===== src/rtl/bin_to_bcd_seq.sv =====
// Sequential binary-to-BCD converter (double dabble), one input bit per clock,
// with a start/busy/done handshake and a registered result.
module bin_to_bcd_seq #(
  parameter int unsigned BIN_W  = 8,
  parameter int unsigned DIGITS = 3
) (
  input  logic                  clk,
  input  logic                  rst,
  input  logic                  start,
  input  logic [BIN_W-1:0]      bin,
  output logic                  busy,
  output logic                  done,
  output logic [4*DIGITS-1:0]   bcd,
  output logic                  overflow
);

  localparam int unsigned BCD_W = 4 * DIGITS;
  localparam int unsigned CNT_W = $clog2(BIN_W + 1);

  localparam logic [1:0] ST_IDLE  = 2'd0;
  localparam logic [1:0] ST_SHIFT = 2'd1;
  localparam logic [1:0] ST_DONE  = 2'd2;

  logic [1:0]       state_q, state_d;
  logic             busy_q, busy_d;
  logic             done_q, done_d;
  logic [BIN_W-1:0] bin_sh_q, bin_sh_d;
  logic [BCD_W-1:0] work_q, work_d;
  logic             ovf_w_q, ovf_w_d;
  logic [CNT_W-1:0] cnt_q, cnt_d;
  logic [BCD_W-1:0] bcd_q, bcd_d;
  logic             overflow_q, overflow_d;

  logic [BCD_W-1:0] adj_c;
  logic [BCD_W-1:0] shift_c;
  logic             carry_c;

  // Add-3 adjust of every working digit >= 5, 4-bit arithmetic per digit
  always_comb begin
    adj_c = work_q;
    for (int i = 0; i < int'(DIGITS); i++) begin
      if (work_q[4*i +: 4] >= 4'd5) begin
        adj_c[4*i +: 4] = work_q[4*i +: 4] + 4'd3;
      end
    end
  end

  // Shift the adjusted digits left, pulling in the binary MSB; the top bit leaving is the overflow carry
  always_comb begin
    shift_c = {adj_c[BCD_W-2:0], bin_sh_q[BIN_W-1]};
    carry_c = adj_c[BCD_W-1];
  end

  // Next-state and datapath control
  always_comb begin
    state_d    = state_q;
    busy_d     = 1'b0;
    done_d     = 1'b0;
    bin_sh_d   = bin_sh_q;
    work_d     = work_q;
    ovf_w_d    = ovf_w_q;
    cnt_d      = cnt_q;
    bcd_d      = bcd_q;
    overflow_d = overflow_q;
    case (state_q)
      ST_IDLE, ST_DONE: begin
        if (start) begin
          state_d  = ST_SHIFT;
          busy_d   = 1'b1;
          bin_sh_d = bin;
          work_d   = '0;
          ovf_w_d  = 1'b0;
          cnt_d    = CNT_W'(BIN_W);
        end else begin
          state_d = ST_IDLE;
        end
      end
      ST_SHIFT: begin
        busy_d   = 1'b1;
        work_d   = shift_c;
        bin_sh_d = bin_sh_q << 1;
        ovf_w_d  = ovf_w_q | carry_c;
        cnt_d    = cnt_q - CNT_W'(1);
        if (cnt_q == CNT_W'(1)) begin
          state_d    = ST_DONE;
          busy_d     = 1'b0;
          done_d     = 1'b1;
          bcd_d      = shift_c;
          overflow_d = ovf_w_q | carry_c;
        end
      end
      default: begin
        state_d = ST_IDLE;
      end
    endcase
  end

  // State and datapath registers with synchronous reset
  always_ff @(posedge clk) begin
    if (rst) begin
      state_q    <= ST_IDLE;
      busy_q     <= 1'b0;
      done_q     <= 1'b0;
      bin_sh_q   <= '0;
      work_q     <= '0;
      ovf_w_q    <= 1'b0;
      cnt_q      <= '0;
      bcd_q      <= '0;
      overflow_q <= 1'b0;
    end else begin
      state_q    <= state_d;
      busy_q     <= busy_d;
      done_q     <= done_d;
      bin_sh_q   <= bin_sh_d;
      work_q     <= work_d;
      ovf_w_q    <= ovf_w_d;
      cnt_q      <= cnt_d;
      bcd_q      <= bcd_d;
      overflow_q <= overflow_d;
    end
  end

  assign busy     = busy_q;
  assign done     = done_q;
  assign bcd      = bcd_q;
  assign overflow = overflow_q;

endmodule


===== config.mk =====
export PLATFORM = ihp-sg13g2
export DESIGN_NAME = bin_to_bcd_seq
export DESIGN_NICKNAME = d
export VERILOG_FILES = /design/src/rtl/bin_to_bcd_seq.sv
export SDC_FILE = /design/constraint.sdc
export NUM_CORES = 1
export LEC_CHECK = 0
export ABC_AREA = 0
export BUFFER_PORTS_ARGS = -buffer_cell sg13g2_buf_4
export CAP_MARGIN = 0
export CORE_ASPECT_RATIO = 0.6
export CORE_MARGIN = 17
export CORE_UTILIZATION = 35
export DETAILED_ROUTE_END_ITERATION = 8
export GPL_TIMING_DRIVEN = 0
export PLACE_DENSITY_LB_ADDON = 0.15
export SLEW_MARGIN = 30
export SYNTH_ARGS = -nofsm -noshare
export SYNTH_HDL_FRONTEND = slang
export SYNTH_SLANG_ARGS = --single-unit

===== constraint.sdc =====
create_clock -name clk -period 1.2 [get_ports clk]
set_clock_uncertainty 0.2 [all_clocks]
set_input_delay 0.24 -clock clk [delete_from_list [all_inputs] [get_ports clk]]
set_output_delay 0.24 -clock clk [all_outputs]
set_load 0.005 [all_outputs]

# Yosys cells after proc, flatten, opt, wreduce, memory -nomap -nowiden
# Cells that the tools add are included.
[word_totals] word_cells=47 input_bits=11 output_inout_bits=15 register_bits=42
[classes] mux=18 bitwise=2 n_reduce_logical=6 n_addsub=4 magnitude_cmp=3 eq_ne=5
[op_table] cell="one-hot mux 12 bit (2 select lines)" n=1
[op_table] cell="two-way mux 4 bit" n=4
[op_table] cell="one-hot mux 8 bit (2 select lines)" n=1
[op_table] cell="adder 4 x 2 -> 4 bit (second input constant)" n=3
[op_table] cell=">= comparator 4 x 3 -> 1 bit (second input constant)" n=3
[op_table] cell="two-way mux 12 bit" n=1
[op_table] cell="two-way mux 8 bit" n=1
[op_table] cell="one-hot mux 4 bit (2 select lines)" n=1
[op_table] cell="two-way mux 1 bit" n=5
[op_table] cell="equality test 4 x 1 -> 1 bit (second input constant)" n=1
[op_table] cell="!= test 2 bit (second input constant)" n=2
[op_table] cell="one-hot mux 1 bit (2 select lines)" n=2
[op_table] cell="one-hot mux 2 bit (2 select lines)" n=1
[op_table] cell="AND reduction 2 bit" n=2
[op_table] cell="OR reduction 2 bit" n=2
[op_table] cell="subtractor 4 x 1 -> 4 bit (second input constant)" n=1
[op_table] cell="equality test 2 x 1 -> 1 bit (second input constant)" n=1
[op_table] cell="equality test 2 bit (second input constant)" n=1
[op_table] cell="zero test 2 bit" n=1
[op_table] cell="two-way mux 2 bit" n=1
[op_table] cell="nonzero test 2 bit" n=1
[op_table] cell="NOT 1 bit" n=1
[op_table] cell="bitwise OR 1 bit" n=1

# Longest topological paths before layout
# Gate-level depths: netlist of run 1.
[depth] ltp_word=4 depth_mapped=6 mapped_depth_nobuf=4

# Worst setup path before layout of run 1
# Ideal clock, no wire load.
[synth_timing] path_kind="register to register" start="register state_q[0]" end="register bcd_q[0] (netlist: bcd[0])" synth_period_minus_slack_ns=1.095 path_buffers=2 arrival_ns=0.768 t_required_ns=0.874 path_slack_ns=0.105 path_stages_with_launch=7 setup_time_ns=0.126 cell_sequence="dfrbpq_1 -> nor2b_2 -> and4_1 -> buf_8 -> buf_8 -> nand2_1 -> a21oi_1"
[synth_between] elab_chain_cells=2
[synth_lines] element="start: declaration" line_no="24" text="logic [1:0] state_q, state_d;"
[synth_lines] element="start signal: assignment" line_no="111" text="state_q <= state_d;"
[synth_lines] element="equality test 2 x 1 -> 1 bit" line_no="65" text="case (state_q)"
[synth_lines] element="AND reduction 2 bit (no source line)"
[synth_lines] element="end signal: assignment" line_no="108" text="bcd_q <= '0;"
[synth_lines] element="end signal: assignment" line_no="118" text="bcd_q <= bcd_d;"
[synth_lines] element="end: declaration" line_no="31" text="logic [BCD_W-1:0] bcd_q, bcd_d;"
# No other way between the ends.
# A chain may end at the register's enable or synchronous reset.

# Worst setup path after layout of run 1
[layout_timing] start="register state_q[0]" end="register bcd_q[11] (netlist: bcd[11])"
# Same word-level chain as after synthesis.

==> results of run 1 <==
[metal layers]
layer,GRT usage [%],wire [um],vias to the layer above
Metal1,-,-,939
Metal2,12.13,3535,740
Metal3,10.63,3742,19
Metal4,0,104,0
Metal5,0,0,-
[power groups by stage]
stage                     logic (W)  clock network, W  registers (W)
final                      0.000303          0.000624        0.00197
after global routing       0.000331          0.000703        0.00197
after CTS                  0.000243          0.000645        0.00197
after detailed placement   0.000197                 0        0.00199
after global placement     0.000188                 0        0.00199
after floorplan            0.000119                 0        0.00199
[synth_stat cells (2+ instances only)]
library cell  number  area (sq um)
nor3_2             2         32.66
buf_2              2         18.14
inv_1              7         38.10
a221oi_1           3         43.55
or2_1              3         27.22
nor4_1             4         43.55
nor2b_2            2         25.40
a21oi_1           17         154.2
nor3_1            11         99.79
and2_1             4         36.29
xnor2_1            3         43.55
nand2_1           23         166.9
buf_4              2         29.03
o21ai_1           12         108.9
nor2_1            31         225.0
buf_8              2         47.17
dfrbpq_1          42          2058
buf_1              5         36.29
nand2b_1           6         54.43
mux2_1             2         36.29
a22oi_1           20         217.0
[repair_timing]
item                                    in CTS  in global routing
setup buffers                                9                  9
hold buffers                                 2                  0
hold endpoints to repair                     2                  0
pin swaps                                    6                 25
cloned                                       0                  0
endpoints found under the setup margin      33                 29
gates resized for setup                     27                 31
[layout by cell type (no fill, tap or decap), drive strengths merged, types with 4 or more instances in the layout]
master  Yosys  layout
a21oi      17      17
a22oi      20      20
and2        4       4
buf        11      71
dfrbpq     42      42
inv         7      13
nand2      23      23
nand2b      6       6
nor2       32      32
nor3       13      13
nor4        4       4
o21ai      12      12
tiehi       1      42
[sequential cells by signal (all words and copies together) (netlist names)]
| signal | flops |
|---|---|
| bcd | 12 |
| busy | 1 |
| work_q | 12 |
| bin_sh_q | 8 |
| overflow | 1 |
| done | 1 |
| ovf_w_q | 1 |
| state_q | 2 |
| cnt_q | 4 |
[metrics by stage]
| stage | cell area (sq um) | cells | power, W |
|---|---|---|---|
| 2_1_floorplan | 3914 | 251 | 0.002106 |
| 3_3_place_gp | 4262 | 275 | 0.002181 |
| 3_5_place_dp | 4327 | 284 | 0.002189 |
| 4_1_cts | 4792 | 310 | 0.002856 |
| 5_1_grt | 5071 | 319 | 0.003007 |
| 6_report | 5071 | 319 | 0.002899 |
[worst max-delay path by stage]
stage / end / startpoint / slack [ns]
2_1_floorplan: bcd[0] / state_q[0] / 0.11
3_3_place_gp: bin_sh_q[2] / start / -0.07
3_5_place_dp: bin_sh_q[2] / state_q[0] / -0.37
4_1_cts: cnt_q[2] / state_q[0] / -0.02
5_1_grt: overflow / state_q[0] / -0.09
6_report: bcd[11] / state_q[0] / -0.02
[kinds of logic after synthesis]
kind of cell	count (synthesis)
AND/OR/NAND/NOR	91
AO/OA/AOI/OAI	53
other	1
buffers and inverters	18
multiplexers	2
XOR/XNOR	3
flip-flops	42
[critical path: cells and delay by family (launching register included)]
family	cells	cell delay (ns)
flops	1	0.20
simple gates	4	0.47
buf+inv	2	0.23
[area by class of cell]
cell class	count	area, sq um	area share, %
Tie cell	42	304.8	6.011
Buffer	11	197.8	3.900
Timing Repair Buffer	53	798.3	15.74
Inverter	7	38.10	0.7513
Clock inverter	6	32.66	0.6440
Clock buffer	9	130.6	2.576
Multi-Input combinational cell	149	1510	29.77
Sequential cell	42	2059	40.61
==> results_dict.tcl, run 1 <==
set metrics [dict create \
    status "finished, violations left" \
    violations "negative setup slack" \
    start_util_pct 36.64 \
    synth_area_per_cell_sq_um 17.22 \
    viasPerCell 5.323 \
    hold_viol 0 \
    p_switching_w 0.0004984 \
    synth-main-ff-cell "dfrbpq_1" \
    pre_cts_slack_ns -0.3702 \
    tightest_slew_ns 0.2935 \
    path_class "reg2reg" \
    grt_max_degree 9 \
    grt_pass1_wl_mm 11.50 \
    drtAntennaViolNets 0 \
    antenna_found_initial 0 \
    fanout_violations 0 \
    rsz0062_at_grt "true" \
    overflow 0 \
    drtIter0Drc 62 \
    whs_path_depth 3 \
    yosysSeqAreaShare_pct 56.91 \
    power_frac_clock_pct 21.5 \
    vdd_drop_max_mv 4.376 \
    fin_crit_sh_pct 101.3 \
    n_antenna_cell 0 \
    clock_path_buffers 2 \
    synth.ff_latch_count 42 \
    p_per_area_nw_per_um2 571.6 \
    reg2reg_from "state_q[0]" \
    clk_latency_ns 0.23 \
    worst_slack_ns -0.01501 \
    htree_levels 3 \
    synthMuxAreaShare_pct 1.004 \
    cts_sinks 42 \
    synthXorXnorAreaFrac_pct 1.204 \
    yosys.area_share.simple_pct 21.18 \
    synth_compound_area_share_pct 14.83 \
    path_max_fanout 8 \
    p_int_w 0.002400 \
    place.gp.congestion 0.4706 \
    whs_endpoint "bin_sh_q[4]" \
    port_buffers 24 \
    critPathMaxStageDelay_ns 0.20 \
    cts_tree "built" \
    drt_pass1_iterations 4 \
    wl_mm 7.381 \
    tap_cells 0 \
    synth_cells 210 \
    min_path_type "in2reg" \
    rr_worst_depth 6 \
    min_period_ns 1.215 \
    nNetsFinal 326 \
    vias 1698 \
    maxSlewViolCount 0 \
    finalSetupViolCount 3 \
    holdCritStartpoint "bin[4]" \
    netSwitchingFraction_pct 17.20 \
    worst_ep_required_time_ns 1.11 \
    drive_gt1_share_pct 26.02 \
    reg2reg_setup_slack_ns -0.02 \
    crit_chain "nor2b_2 -> nand4_1 -> buf_4 -> buf_16 -> nor3_2 -> nor3_1" \
    fp.dieW_um 165.2 \
    num_rows 20 \
    cp_slowest_cell "dfrbpq_2" \
    synth_comb_area_leader "simple AND/OR/NAND/NOR gates" \
    ys_types 28 \
    die_h_um 112.7 \
    start_kind "register" \
    dp_hpwl_mm 5.256 \
    utilization_pct 51.38 \
    worstPathArrival_ns 1.12 \
    grt_pass1_vias 1814 \
    rr_endpoint "bcd[11]" \
    whs_ns 0.008292 \
    fin_setup_tns_ns -0.03490 \
    root_buffer "buf_4" \
    die-area_sq_um 18630 \
    power.leakage_nw 327.9 \
    ys_warn_count 1 \
    grtUsageTotal_pct 5.661 \
    fillers 585 \
    core-area_sq_um 9870 \
    top_level_ports 26 \
    max_freq_mhz 823.0 \
    area_growth_pct 40.24 \
    end_kind "register" \
    cts-buffers-inserted 9 \
    combinationalPowerShare_pct 10.5 \
    drcViolationCount 0 \
    power_frac_seq_pct 68.0 \
    routedWlPerCell_um 23.14 \
    cts.clk_slew.worst_paths_ns 0.05 \
    drv_cap 0 \
    slew_headroom_pct 88.30 \
    syn-cell-area_sq_um 3616 \
]
(Power assumes the default switching activity.)
==> inputs of run 2 (changes only) <==
--- a/config.mk
+++ b/config.mk
@@ -8,6 +8,8 @@
 export ABC_AREA = 0
 export BUFFER_PORTS_ARGS = -buffer_cell sg13g2_buf_4
 export CAP_MARGIN = 0
+export CELL_PAD_IN_SITES_DETAIL_PLACEMENT = 1
+export CELL_PAD_IN_SITES_GLOBAL_PLACEMENT = 1
 export CORE_ASPECT_RATIO = 0.6
 export CORE_MARGIN = 17
 export CORE_UTILIZATION = 35
==> run 2 against run 1 <==
The run still ends with negative setup slack unresolved; power is 1.1% higher; non-clock buffer count down 2; die area did not move.
==> results_dict.tcl, run 2 (same netlist as run 1, synthesis figures left out) <==
set metrics [dict create \
    drtIter0Drc 118 \
    start_kind "register" \
    slew_headroom_pct 87.97 \
    ctsHoldBuffers 0 \
    place.gp.congestion 0.4566 \
    n_antenna_cell 0 \
    reg2reg_from "state_q[0]" \
    startpoint "state_q[0]" \
    fillers 650 \
    cts.clk_slew.worst_paths_ns 0.05 \
    cts-buffers-inserted 9 \
    tightest_slew_ns 0.3017 \
    root_buffer "buf_4" \
    path_class "reg2reg" \
    viasPerCell 5.508 \
    drtAntennaViolNets 0 \
    drt_pass1_iterations 4 \
    placedCellCount 284 \
    cts_tree "built" \
    vdd_drop_max_mv 5.951 \
    stdcell_area_sq_um 5140 \
    htree_levels 3 \
    end_kind "register" \
    rr_endpoint "bcd[3]" \
    dr_wl_metal3_mm 3.829 \
    cp_slowest_cell "dfrbpq_2" \
    maxSlewViolCount 0 \
    port_buffers 24 \
    violations "negative setup slack" \
    finalSetupViolCount 3 \
    path_max_fanout 4 \
    rsz0062_at_grt "true" \
    pre_cts_slack_ns -0.4058 \
    grtUsageTotal_pct 6.172 \
    min_period_ns 1.208 \
    power.leakage_nw 304.4 \
    die_h_um 112.7 \
    max_freq_mhz 827.5 \
    wl_metal2_mm 4.367 \
    holdCritStartpoint "bin[0]" \
    die-area_sq_um 18630 \
    place_area_sq_um 4327 \
    start_util_pct 36.64 \
    worstPathArrival_ns 1.13 \
    grt_pass1_vias 1944 \
    final_cell_mix "tiehi (42), dfrbpq_1 (41), buf_4 (34)" \
    grt_max_degree 9 \
    whs_path_depth 3 \
    fanout_violations 0 \
    drcViolationCount 0 \
    status "finished, violations left" \
    rr_worst_depth 7 \
    worst_ep_required_time_ns 1.12 \
    drv_cap 0 \
    num_rows 20 \
    p_per_area_nw_per_um2 570.1 \
    min_path_type "in2reg" \
    cts_sinks 42 \
    crit_chain "nor2b_2 -> nand4_1 -> buf_2 -> buf_2 -> buf_8 -> nor3_2 -> nor3_2" \
    wl_mm 8.210 \
    worst_slack_ns -0.008461 \
    top_level_ports 26 \
    clk_latency_ns 0.23 \
    area_growth_pct 42.15 \
    vias 1746 \
    whs_endpoint "bin_sh_q[0]" \
    nNetsFinal 324 \
    antenna_found_initial 0 \
    grt_pass1_wl_mm 12.73 \
    dp_hpwl_mm 5.662 \
    finalNonFillerCells 317 \
    reg2reg_setup_slack_ns -0.008 \
    fp.dieW_um 165.2 \
    drive_gt1_share_pct 26.50 \
    final_common_cell "tiehi" \
    route.metal4.wl_um 13 \
    hold_viol 0 \
    routedWlPerCell_um 25.90 \
    fin_crit_sh_pct 100.7 \
    critPathMaxStageDelay_ns 0.19 \
    path_delay_family "simple AND/OR/NAND/NOR gates" \
    overflow 0 \
    path_buf_inv 3 \
    clock_path_buffers 2 \
    tap_cells 0 \
    core-area_sq_um 9870 \
]
## run 2: cell count changes in the layout (fill, tap and decap cells not counted), sizes merged
cell / change
dlygate4sd3: -2
## run 2: worst max-delay path by stage
stage / end / depth (start not counted)
after global routing: bcd[4] / 7
after floorplan: bcd[0] / 6
after detailed placement: ovf_w_q / 7
after global placement: bin_sh_q[1] / 6
final: bcd[3] / 7
after CTS: overflow / 6
## run 2: routing by layer
metal   part of all wire [%]  up-vias  GRT usage [%]
Metal1                     -      943              -
Metal2                    53      794          13.78
Metal3                    47        9          11.17
Metal4                  0.16        0              0
Metal5                     0        -              0
## run 2: per-stage QoR
step / TNS [ns] / hold WS (ns) / power [W] / util, %
floorplan: 0 / 0.07505 / 0.002106 / -
global placement: -1.516 / 0.09068 / 0.002181 / 43.18
detailed placement: -7.694 / 0.09404 / 0.002194 / 43.84
CTS: -0.2288 / 0.004024 / 0.002877 / 49.01
global route: -1.052 / 0.003877 / 0.003041 / 52.08
finish: -0.01750 / 0.01030 / 0.002930 / 52.08
## run 2: tightest hold or removal path: cells and delay by family
kind,cells,cell delay (ns)
buffers and inverters,1,0.06
and+or+nand+nor,1,0.04
AOI/OAI and AO/OA,1,0.08
## run 2: final cells by class
cell class	instances	area, sq um	area share [%]
buffer	10	199.6	3.883
clock buffer	9	130.6	2.541
multi-input combinational	149	1499	29.16
inverter	7	38.10	0.7413
tie	42	304.8	5.930
sequential	42	2059	40.06
clock inverter	6	32.66	0.6354
timing repair buffer	52	876.4	17.05
## run 2: power breakdown
| part | internal [W] | total, W | switching, W |
|---|---|---|---|
| logic | 0.000172 | 0.000322 | 0.000150 |
| registers | 0.00195 | 0.00197 | 0.0000226 |
| clock network | 0.000291 | 0.000638 | 0.000347 |
| total | 0.00241 | 0.00293 | 0.000520 |
## run 2: repair_timing
action | 4_1_cts | 5_1_grt
setup buffers | 12 | 8
pin swaps | 9 | 22
gates resized for setup | 35 | 33
setup endpoints to repair | 38 | 33
==> inputs of run 3 (changes only) <==
--- a/config.mk
+++ b/config.mk
@@ -16,6 +16,7 @@
 export DETAILED_ROUTE_END_ITERATION = 8
 export GPL_TIMING_DRIVEN = 0
 export PLACE_DENSITY_LB_ADDON = 0.15
+export SETUP_SLACK_MARGIN = 0.1
 export SLEW_MARGIN = 30
 export SYNTH_ARGS = -nofsm -noshare
 export SYNTH_HDL_FRONTEND = slang
==> run 3 against run 2 <==
The flow still finishes with violations (negative setup slack); sequential power barely moved; cell count rose by 3.5%; power is 1.7% higher; hold slack improved by 0.0059 ns; maximum frequency decreased by 2.8%; via count is 4.5% higher; register-to-register slack worse by 0.04 ns; worst setup slack lost 0.035 ns; clock-buffer cell count stayed put; critical path depth fell by 1; flip-flop and latch count is the same; critical path type unchanged.
==> results_dict.tcl, run 3 (same netlist as run 1, synthesis figures left out) <==
set metrics [dict create \
    maxSlewViolCount 0 \
    ctsHoldBuffers 0 \
    cts-buffers-inserted 9 \
    end_kind "register" \
    path_max_fanout 4 \
    power.leakage_nw 294.9 \
    stdcell_area_sq_um 5311 \
    seqCellArea_sq_um 2059 \
    whs_ns 0.01615 \
    whs_path_depth 3 \
    worst_ep_required_time_ns 1.12 \
    die_h_um 112.7 \
    vias 1824 \
    clk_latency_ns 0.23 \
    drt_pass1_iterations 4 \
    routedWlPerCell_um 26.20 \
    fin_crit_sh_pct 103.7 \
    reg2reg_setup_slack_ns -0.04 \
    status "finished, violations left" \
    drive_gt1_share_pct 30.79 \
    fin_setup_tns_ns -0.1749 \
    drcViolationCount 0 \
    fillers 644 \
    start_util_pct 36.64 \
    min_path_type "in2reg" \
    finalSetupViolCount 11 \
    overflow 0 \
    worst_path_most_repeated_cell "nor2_1" \
    path_buf_inv 2 \
    p_per_area_nw_per_um2 561.1 \
    grt_pass1_vias 2016 \
    reg2reg_from "state_q[0]" \
    final_cell_mix "tiehi (42), dfrbpq_1 (41), buf_4 (34)" \
    clock_path_buffers 2 \
    power.total_w 0.002980 \
    htree_levels 3 \
    final_common_cell "tiehi" \
    critPathMaxStageDelay_ns 0.21 \
    nNetsFinal 335 \
    drtIter0Drc 105 \
    start_kind "register" \
    grt_max_degree 9 \
    fanout_violations 0 \
    port_buffers 24 \
    worstPathArrival_ns 1.16 \
    min_period_ns 1.244 \
    viasPerCell 5.561 \
    vdd_drop_max_mv 7.991 \
    wl_mm 8.593 \
    tightest_slew_ns 0.2627 \
    fp.dieW_um 165.2 \
    cts_sinks 42 \
    path_depth 6 \
    cp_slowest_cell "nand4_1" \
    area_growth_pct 46.86 \
    max_freq_mhz 803.9 \
    worst_slack_ns -0.04388 \
    pre_cts_slack_ns -0.4058 \
    multi_input_area_sq_um 1522 \
    root_buffer "buf_4" \
    n_antenna_cell 0 \
    die-area_sq_um 18630 \
    place.gp.congestion 0.4566 \
    drtAntennaViolNets 0 \
    tap_cells 0 \
    path_class "reg2reg" \
    antenna_found_initial 0 \
    num_rows 20 \
    cts.clk_slew.worst_paths_ns 0.05 \
    crit_chain "nor2b_2 -> nand4_1 -> buf_4 -> buf_2 -> nor2_1 -> nor2_1" \
    place_area_sq_um 4327 \
    top_level_ports 26 \
    rsz0062_at_grt "true" \
    rr_worst_depth 6 \
    core-area_sq_um 9870 \
    grt_pass1_wl_mm 13.37 \
    path_delay_family "simple AND/OR/NAND/NOR gates" \
    dp_hpwl_mm 5.662 \
    violations "negative setup slack" \
    holdCritStartpoint "bin[0]" \
    hold_viol 0 \
    grtUsageTotal_pct 6.498 \
    whs_endpoint "bin_sh_q[0]" \
    slew_headroom_pct 89.52 \
    drv_cap 0 \
    rr_endpoint "bcd[8]" \
    cts_tree "built" \
]
-- run 3: changes by cell type in the layout (fill, tap and decap cells not counted), sizes merged --
cell,before,now
buf,71,82
-- run 3: through the flow --
stage / util [%] / std cells
final: 53.81 / 328
after global routing: 53.81 / 328
after CTS: 51.31 / 319
after detailed placement: 43.84 / 284
after global placement: 43.18 / 275
after floorplan: - / 251
-- run 3: worst max-delay path by stage --
| stage | from | endpoint | slack (ns) |
|---|---|---|---|
| 2_1_floorplan | state_q[0] | bcd[0] | 0.11 |
| 3_3_place_gp | start | bin_sh_q[1] | -0.09 |
| 3_5_place_dp | state_q[0] | ovf_w_q | -0.41 |
| 4_1_cts | state_q[0] | overflow | -0.03 |
| 5_1_grt | state_q[0] | bcd[8] | -0.11 |
| 6_report | state_q[0] | bcd[8] | -0.04 |
-- run 3: area by class of cell --
cell class,instances,area share (%)
buffer,11,4.031
clock buffer,9,2.460
clock inverter,6,0.6150
inverter,7,0.7175
multi-input combinational,149,28.66
sequential,42,38.78
tie,42,5.740
timing repair buffer,62,19.00
-- run 3: where the power goes --
group | internal (W) | total, W | switching [W]
Combinational | 0.000210 | 0.000373 | 0.000163
Sequential | 0.00195 | 0.00197 | 0.0000227
Clock | 0.000291 | 0.000637 | 0.000346
-- run 3: tightest hold or removal path, cell delays in order --
cell     delay (ns)
buf_4          0.06
a22oi_1        0.08
nor2_1         0.04
-- run 3: layer usage --
metal / up-vias / wire (um) / GRT usage [%]
Metal1: 966 / - / -
Metal2: 819 / 4468 / 14.97
Metal3: 37 / 3887 / 11.07
Metal4: 2 / 230 / 0.4243
Metal5: - / 7 / 0
-- run 3: what timing repair did --
action,CTS,global route
pin swaps,32,14
gates resized for setup,59,26
setup buffers,20,9
setup endpoints to repair,41,42
